===== src/rtl/col_fifo_arbiter.sv =====
// rtl/col_fifo_arbiter.sv - round-robin arbiter draining four column FIFOs into one output stream
//
// Ports:
//   clk_40MHz, rst_n      clock, asynchronous active-low reset
//   arb_en                allows new grants from IDLE
//   fifo_empty[i]         column i has nothing to read when high
//   fifo_data             packed column words, column i at [i*DATA_W +: DATA_W]
//   rd_en                 registered one-hot read strobe, high only in READ
//   out_valid/out_ready   output handshake, out_data = {column, word}
//   busy                  high whenever the FSM is not in IDLE
//   cnt_clr, word_cnt     clear / saturating count of accepted words
`timescale 1ns/1ps
module col_fifo_arbiter #(
    parameter int NUM_COL = 4,
    parameter int DATA_W  = 28,
    parameter int GAP_CYC = 2
) (
    input  logic                      clk_40MHz,
    input  logic                      rst_n,
    input  logic                      arb_en,
    input  logic [NUM_COL-1:0]        fifo_empty,
    input  logic [NUM_COL*DATA_W-1:0] fifo_data,
    output logic [NUM_COL-1:0]        rd_en,
    input  logic                      out_ready,
    output logic                      out_valid,
    output logic [DATA_W+1:0]         out_data,
    output logic                      busy,
    input  logic                      cnt_clr,
    output logic [15:0]               word_cnt
);

    typedef enum logic [1:0] {IDLE, READ, SEND, GAP} state_t;

    state_t              state, state_d;
    logic [1:0]          last_grant;
    logic [1:0]          grant_q;
    logic [1:0]          pick;
    logic [1:0]          rr_idx;
    logic                req_any;
    logic [1:0]          gap_cnt;
    logic [DATA_W+1:0]   hold_q;
    logic [DATA_W-1:0]   col_words [NUM_COL];

    always_comb begin
        for (int c = 0; c < NUM_COL; c++) begin
            col_words[c] = fifo_data[c*DATA_W +: DATA_W];
        end
    end

    // Search starts one past the last grant; k = NUM_COL wraps back to
    // last_grant itself so a lone requester can be served repeatedly.
    always_comb begin
        pick    = last_grant;
        rr_idx  = last_grant;
        req_any = 1'b0;
        for (int k = 1; k <= NUM_COL; k++) begin
            rr_idx = last_grant + 2'(k);
            if (!req_any && !fifo_empty[rr_idx]) begin
                pick    = rr_idx;
                req_any = 1'b1;
            end
        end
    end

    always_ff @(posedge clk_40MHz or negedge rst_n) begin
        if (!rst_n) begin
            state <= IDLE;
        end else begin
            state <= state_d;
        end
    end

    always_comb begin
        state_d = state;
        case (state)
            IDLE: if (arb_en && req_any) state_d = READ;
            READ: state_d = (col_words[grant_q] != '0) ? SEND : GAP;
            SEND: if (out_ready) state_d = GAP;
            GAP:  if (gap_cnt <= 2'd1) state_d = IDLE;
            default: state_d = IDLE;
        endcase
    end

    // The holding register doubles as out_data; out_valid qualifies it, so a
    // captured zero word sits there harmlessly with out_valid low.
    always_ff @(posedge clk_40MHz or negedge rst_n) begin
        if (!rst_n) begin
            rd_en      <= '0;
            out_valid  <= 1'b0;
            hold_q     <= '0;
            grant_q    <= 2'd0;
            last_grant <= 2'd3;
            gap_cnt    <= 2'd0;
        end else begin
            rd_en <= '0;
            case (state)
                IDLE: begin
                    if (state_d == READ) begin
                        grant_q    <= pick;
                        last_grant <= pick;
                        rd_en      <= NUM_COL'(1) << pick;
                    end
                end
                READ: begin
                    hold_q <= {grant_q, col_words[grant_q]};
                    if (state_d == SEND) begin
                        out_valid <= 1'b1;
                    end else begin
                        gap_cnt <= 2'(GAP_CYC);
                    end
                end
                SEND: begin
                    if (out_ready) begin
                        out_valid <= 1'b0;
                        gap_cnt   <= 2'(GAP_CYC);
                    end
                end
                GAP: begin
                    gap_cnt <= (gap_cnt > 2'd1) ? gap_cnt - 2'd1 : 2'd0;
                end
                default: ;
            endcase
        end
    end

    always_ff @(posedge clk_40MHz or negedge rst_n) begin
        if (!rst_n) begin
            word_cnt <= 16'd0;
        end else if (cnt_clr) begin
            word_cnt <= 16'd0;
        end else if (state == SEND && out_ready && word_cnt != 16'hFFFF) begin
            word_cnt <= word_cnt + 16'd1;
        end
    end

    assign out_data = hold_q;
    assign busy     = (state != IDLE);

endmodule

===== config.mk =====
export PLATFORM = ihp-sg13g2
export DESIGN_NAME = col_fifo_arbiter
export DESIGN_NICKNAME = d
export VERILOG_FILES = /design/src/rtl/col_fifo_arbiter.sv
export SDC_FILE = /design/constraint.sdc
export NUM_CORES = 1
export LEC_CHECK = 0
export BUFFER_PORTS_ARGS = -buffer_cell sg13g2_buf_4
export CORE_UTILIZATION = 30
export CTS_CLUSTER_SIZE = 5
export DETAILED_ROUTE_END_ITERATION = 10
export PLACE_DENSITY = 0.6
export REMOVE_ABC_BUFFERS = 1
export SYNTH_ARGS = -nofsm -noshare
export SYNTH_HDL_FRONTEND = slang
export SYNTH_SLANG_ARGS = --single-unit
export TNS_END_PERCENT = 1

===== constraint.sdc =====
create_clock -name clk_40MHz -period 1.28 [get_ports clk_40MHz]
set_clock_uncertainty 0.1 [all_clocks]
set_input_delay 0.064 -clock clk_40MHz [delete_from_list [all_inputs] [get_ports clk_40MHz]]
set_output_delay 0.064 -clock clk_40MHz [all_outputs]
set_load 0.02 [all_outputs]

==> results.py, run 1 <==
metrics = {
    "power": {
        "power_density_nw_per_um2": 993,
        "clock_power_share": 0.258,
        "switching_share": 0.242,
        "power_frac_comb": 0.380,
        "p_leak_nw": 673,
        "power.share.sequential": 0.362,
        "total_switching_power_mw": 2.41,
        "ir_drop_uv": 22500,
        "p_int_mw": 7.54,
    },
    "floorplan": {
        "die_x_um": 176,
        "dieArea_um2": 31000,
        "start_util": 0.312,
        "nWellTaps": 0,
        "core_area_um2": 19100,
        "num_rows": 36,
        "io_pins": 173,
        "die_h_um": 176,
    },
    "sta": {
        "hold_violations": 0,
        "drv_fanout": 1,
        "tns_ns": -0.689,
        "setup_slack_ns": -0.170,
        "period_share": 1.13,
        "final_max_slew_viol_count": 0,
        "setup_violations": 5,
        "slew_headroom": 0.908,
        "min_period_ns": 1.45,
        "tightest_slew_ns": 0.231,
        "fmax_mhz": 690,
        "rsz0062_at_grt": "true",
    },
    "clock_network": {
        "cts_tree": "done",
        "cts.sinks": 59,
        "clock_latency_ns": 0.29,
        "cts_buffers": 17,
        "clk_pin_slew_ns": 0.03,
        "root_buffer": "buf_8",
        "cts.path.max_buffers": 2,
        "cts-htree-levels": 4,
    },
    "final_layout": {
        "fin_cells": 537,
        "insertedDiodeCount": 0,
        "area_growth_pct": 67.6,
        "seq_area_um2": 2890,
        "multi_input_area_um2": 2870,
        "drive_gt1_frac": 0.406,
        "fillers": 1019,
        "finalNetCount": 655,
    },
    "min_path": {
        "hold_class": "in2async",
    },
    "yosys": {
        "yosysWarnings": 1,
        "synth_area_um2": 5980,
        "synth_ff_type": "dfrbpq_1",
        "ys_seq_area_frac": 0.484,
        "synth-simple-area-share": 0.136,
        "syn_area_per_cell_um2": 22.7,
        "synth.ff_latch_count": 59,
        "synthMuxAreaShare": 0.273,
        "synth_cell_types": 31,
        "synth_cells": 263,
        "synth_compound_area_frac": 0.0428,
        "synth_comb_area_leader": "multiplexers",
        "synth-xor-area-share": 0.0194,
    },
    "placed_design": {
        "dpl.hpwl_um": 13600,
        "dpl.cell_count": 506,
        "gp_congestion": 0.665,
        "port_buffers": 172,
    },
    "global_route": {
        "antenna_found_initial": 0,
        "grt_pass1_vias": 3519,
        "grt_max_degree": 17,
        "grt_pass1_wl_um": 23800,
        "grt_usage": 0.0703,
        "grt_overflow": 0,
    },
    "worst_setup_path": {
        "cp-end-kind": "flip-flop",
        "startpoint_type": "flip-flop",
        "crit_required_ns": 1.36,
        "criticalPathCategory": "reg2reg",
        "critPathArrivalTime_ns": 1.53,
        "critPathMaxFanout": 8,
    },
    "detailed_routing": {
        "vias": 2959,
        "vias_per_cell": 5.51,
        "dr.max_layer_used": "Metal4",
        "drt-metal2-wl_um": 7180,
        "drtIter0Drc": 102,
        "routedWlPerCell_um": 29.7,
        "wl_metal3_um": 8720,
        "drc": 0,
        "metal4_wirelength_um": 69,
        "ant_nets": 0,
        "routed_wl_um": 16000,
        "drt_first_pass_iters": 4,
    },
    "run_status": {
        "violations": "max-fanout violations, negative setup slack",
        "outcome": "complete, but fails checks",
    },
    "run": {
        "cap_violations": 0,
    },
}
## path summary, 6_finish.rpt
check | start | to | slack, ns | cells past startpoint
min reg2reg | out_valid | out_valid | 0.19 | 2
min | rst_n | word_cnt[8] | 0.01 | 2
min in group clk_40MHz | fifo_empty[2] | rd_en[0] | 0.02 | 4
max reg2reg | grant_q[0] | state[0] | -0.17 | 7
max in group asynchronous | rst_n | out_data[9] | 0.71 | 3
max | grant_q[0] | state[0] | -0.17 | 7
## synthesized netlist by cell type, types with 3 or more instances
cell | count | area, um2
a21o_1 | 3 | 38.1
buf_1 | 7 | 50.8
mux2_1 | 31 | 562
and2_1 | 5 | 45.4
nand3b_1 | 3 | 38.1
nand2_1 | 7 | 50.8
o21ai_1 | 13 | 118
inv_1 | 10 | 54.4
a21oi_1 | 11 | 99.8
nor4_1 | 5 | 54.4
nand3_1 | 10 | 90.7
nand2b_1 | 4 | 36.3
or3_1 | 4 | 50.8
nor2_1 | 17 | 123
nor2b_1 | 7 | 63.5
nand4_1 | 10 | 109
mux4_1 | 28 | 1070
dfrbpq_1 | 59 | 2890
buf_4 | 3 | 43.5
xor2_1 | 7 | 102
nor3_1 | 4 | 36.3
or2_1 | 3 | 27.2
## cells by family (layout without fill, tap and decap cells)
logic type,count (synthesis),count (layout)
simple gates,84,84
mux,59,59
flops,59,59
compound gates,27,27
buf+inv,26,300
xor+xnor,8,8
## sequential cells by signal, summed over array words and instances, names as in the netlist
signal,cells
state,2
word_cnt,16
gap_cnt,2
grant_q,2
out_data,30
rd_en,4
out_valid,1
last_grant,2
## metal layers
metal / vias to the layer above / track usage
Metal5: - / 0
Metal4: 0 / 0
Metal3: 12 / 0.137
Metal2: 1339 / 0.144
Metal1: 1608 / -
## cells in the final DEF (no fill, tap or decap), types with 8 or more instances in the layout
| master | synthesis | final |
|---|---|---|
| nor2_1 | 17 | 16 |
| buf_1 | 7 | 73 |
| a21oi_1 | 11 | 11 |
| mux4_1 | 28 | 28 |
| mux2_1 | 31 | 31 |
| buf_4 | 3 | 175 |
| buf_2 | 2 | 8 |
| inv_1 | 10 | 15 |
| nand3_1 | 10 | 10 |
| o21ai_1 | 13 | 13 |
| buf_16 | 1 | 17 |
| dfrbpq_1 | 59 | 58 |
| buf_8 | 2 | 9 |
| nand4_1 | 10 | 10 |
## per-stage QoR
step | utilization | setup slack, ns | hold WS, ns | power, mW | area [um2]
final | 0.524 | -0.170 | 0.0137 | 9.95 | 10000
after global routing | 0.524 | -0.252 | 0.0106 | 10.4 | 10000
after CTS | 0.520 | -0.189 | 0.00186 | 9.99 | 9950
after detailed placement | 0.473 | -0.288 | 0.111 | 7.32 | 9040
after global placement | 0.473 | -0.252 | 0.109 | 7.28 | 9040
after floorplan | - | -0.808 | 0.0167 | 5.68 | 5760
## power groups by stage
stage	clock network [mW]	registers, mW	logic, mW
final	2.57	3.60	3.78
after global routing	2.69	3.67	4.04
after CTS	2.61	3.62	3.77
after detailed placement	0	3.63	3.69
after global placement	0	3.62	3.66
after floorplan	0	4.07	1.61
## worst max-delay path, cell delays in order, from the launching register on
cell	delay, ns
dfrbpq_2	0.19
buf_8	0.09
buf_16	0.09
mux4_1	0.23
nor4_2	0.17
nand4_1	0.22
nor2_2	0.15
or2_1	0.10
## repair_timing
item	CTS	global route
pin swaps	8	8
hold endpoints to repair	15	0
setup buffers	3	3
hold buffers	3	0
resized for setup	7	7
endpoints found under the setup margin	8	19
## layout make-up
class | count | area share
clock inverters | 5 | 0.00272
clock buffers | 17 | 0.0748
inverters | 10 | 0.00543
repair buffers | 268 | 0.342
flip-flops and latches | 59 | 0.289
multi-input cells | 178 | 0.286
Power figures use the tool's default switching activity.
==> run 2: changes to the inputs <==
--- a/config.mk
+++ b/config.mk
@@ -9,7 +9,7 @@
 export CORE_UTILIZATION = 30
 export CTS_CLUSTER_SIZE = 5
 export DETAILED_ROUTE_END_ITERATION = 10
-export PLACE_DENSITY = 0.6
+export PLACE_DENSITY = 0.54
 export REMOVE_ABC_BUFFERS = 1
 export SYNTH_ARGS = -nofsm -noshare
 export SYNTH_HDL_FRONTEND = slang
==> results.py, run 2 (synthesis gave the netlist of run 1 again) <==
metrics = {
    "worst_setup_path": {
        "cp-end-kind": "flip-flop",
        "slowest_delay_ns": 0.24,
        "path_cells": "buf_8 -> buf_16 -> mux4_1 -> nor4_2 -> nand4_1 -> nor2_1 -> buf_2 -> or2_1",
        "crit_required_ns": 1.36,
        "criticalPathCategory": "reg2reg",
        "r2r_cells": 8,
        "cp_slowest_cell": "mux4_1",
        "startpoint_type": "flip-flop",
        "critPathMaxFanout": 7,
        "critPathArrivalTime_ns": 1.53,
    },
    "sta": {
        "tns_ns": -0.683,
        "fmax_mhz": 687,
        "final_max_slew_viol_count": 0,
        "min_period_ns": 1.46,
        "setup_slack_ns": -0.176,
        "period_share": 1.14,
        "slew_headroom": 0.906,
        "hold_violations": 0,
        "rsz0062_at_grt": "true",
        "drv_fanout": 1,
        "setup_violations": 4,
        "tightest_slew_ns": 0.234,
    },
    "floorplan": {
        "nWellTaps": 0,
        "dieArea_um2": 31000,
        "num_rows": 36,
        "die_x_um": 176,
        "start_util": 0.312,
        "io_pins": 173,
        "die_h_um": 176,
        "core_area_um2": 19100,
    },
    "placed_design": {
        "pre_cts_ws_ns": -0.242,
        "port_buffers": 172,
        "dpl.hpwl_um": 13900,
        "dpl_cell_area_um2": 9110,
        "gp_congestion": 0.645,
        "dpl.cell_count": 510,
    },
    "clock_network": {
        "cts.path.max_buffers": 2,
        "clk_pin_slew_ns": 0.03,
        "cts_buffers": 17,
        "cts.sinks": 59,
        "clock_latency_ns": 0.29,
        "cts_tree": "done",
        "root_buffer": "buf_8",
        "cts-htree-levels": 4,
    },
    "final_layout": {
        "insertedDiodeCount": 0,
        "finalNetCount": 658,
        "fin_cells": 540,
        "drive_gt1_frac": 0.398,
        "final_common_cell": "buf_4",
        "largest_reg_flops": 30,
        "fin_area_um2": 10100,
        "layout_common_cells": "174 x buf_4, 74 x buf_1, 58 x dfrbpq_1, 31 x mux2_1, 28 x mux4_1",
        "fin_util": 0.526,
        "area_growth_pct": 68.3,
    },
    "detailed_routing": {
        "routedWlPerCell_um": 30.2,
        "drc": 0,
        "vias_per_cell": 5.51,
        "drt_first_pass_iters": 4,
        "ant_nets": 0,
        "drtIter0Drc": 118,
        "vias": 2978,
        "routed_wl_um": 16300,
    },
    "global_route": {
        "grt_overflow": 0,
        "grt_pass1_wl_um": 24600,
        "grt_usage": 0.0725,
        "grt_max_degree": 17,
        "grt_pass1_vias": 3501,
        "antenna_found_initial": 0,
    },
    "min_path": {
        "min_path_cells": 5,
        "hold_class": "in2reg",
    },
    "run_status": {
        "violations": "max-fanout violations, negative setup slack",
        "outcome": "complete, but fails checks",
    },
    "power": {
        "p_leak_nw": 672,
        "ir_drop_uv": 10800,
        "power_density_nw_per_um2": 990,
    },
    "run": {
        "cap_violations": 0,
    },
}
-- run 2: stage by stage --
stage / hold slack (ns) / total power [mW]
final: 0.0389 / 9.96
after global routing: 0.0399 / 10.4
after CTS: 0.00940 / 10.1
after detailed placement: 0.191 / 7.42
after global placement: 0.188 / 7.37
after floorplan: 0.0167 / 5.68
-- run 2: path summary, 6_finish.rpt --
path | startpoint | end | slack, ns
min | fifo_empty[3] | rd_en[0] | 0.04
max | grant_q[0] | state[0] | -0.18
min reg2reg | out_data[28] | out_data[28] | 0.20
max reg2reg | grant_q[0] | state[0] | -0.18
max in group asynchronous | rst_n | out_data[8] | 0.39
min in group asynchronous | rst_n | word_cnt[9] | 0.26
-- run 2: routing by layer --
metal / routed length (um) / vias to the layer above / global-route usage
Metal1: - / 1617 / -
Metal4: 31 / 0 / 0
Metal2: 7390 / 1345 / 0.152
Metal3: 8900 / 16 / 0.139
Metal5: 0 / - / 0
-- run 2: layout make-up --
type / count / area, um2
inverter: 10 / 54.4
timing repair buffer: 271 / 3480
fill: 1023 / 9080
multi-input combinational: 178 / 2860
sequential: 59 / 2890
clock inverter: 5 / 27.2
clock buffer: 17 / 749
-- run 2: power by group --
part	internal, mW	total (mW)	switching [mW]
clock network	1.88	2.56	0.682
logic	2.30	3.80	1.50
registers	3.37	3.60	0.236
total	7.55	9.96	2.41
-- run 2: worst max-delay path, delay by kind of cell (launching register included) --
family,cells,cell delay (ns)
buffers and inverters,3,0.28
flip-flops,1,0.19
AND/OR/NAND/NOR,4,0.53
multiplexers,1,0.24
-- run 2: timing repair --
item,in CTS,in global routing
pin swaps,7,4
resized for setup,4,4
endpoints found under the hold margin,17,0
setup buffers,1,0
setup endpoints to repair,5,17
hold buffers,7,0
gates cloned,0,0
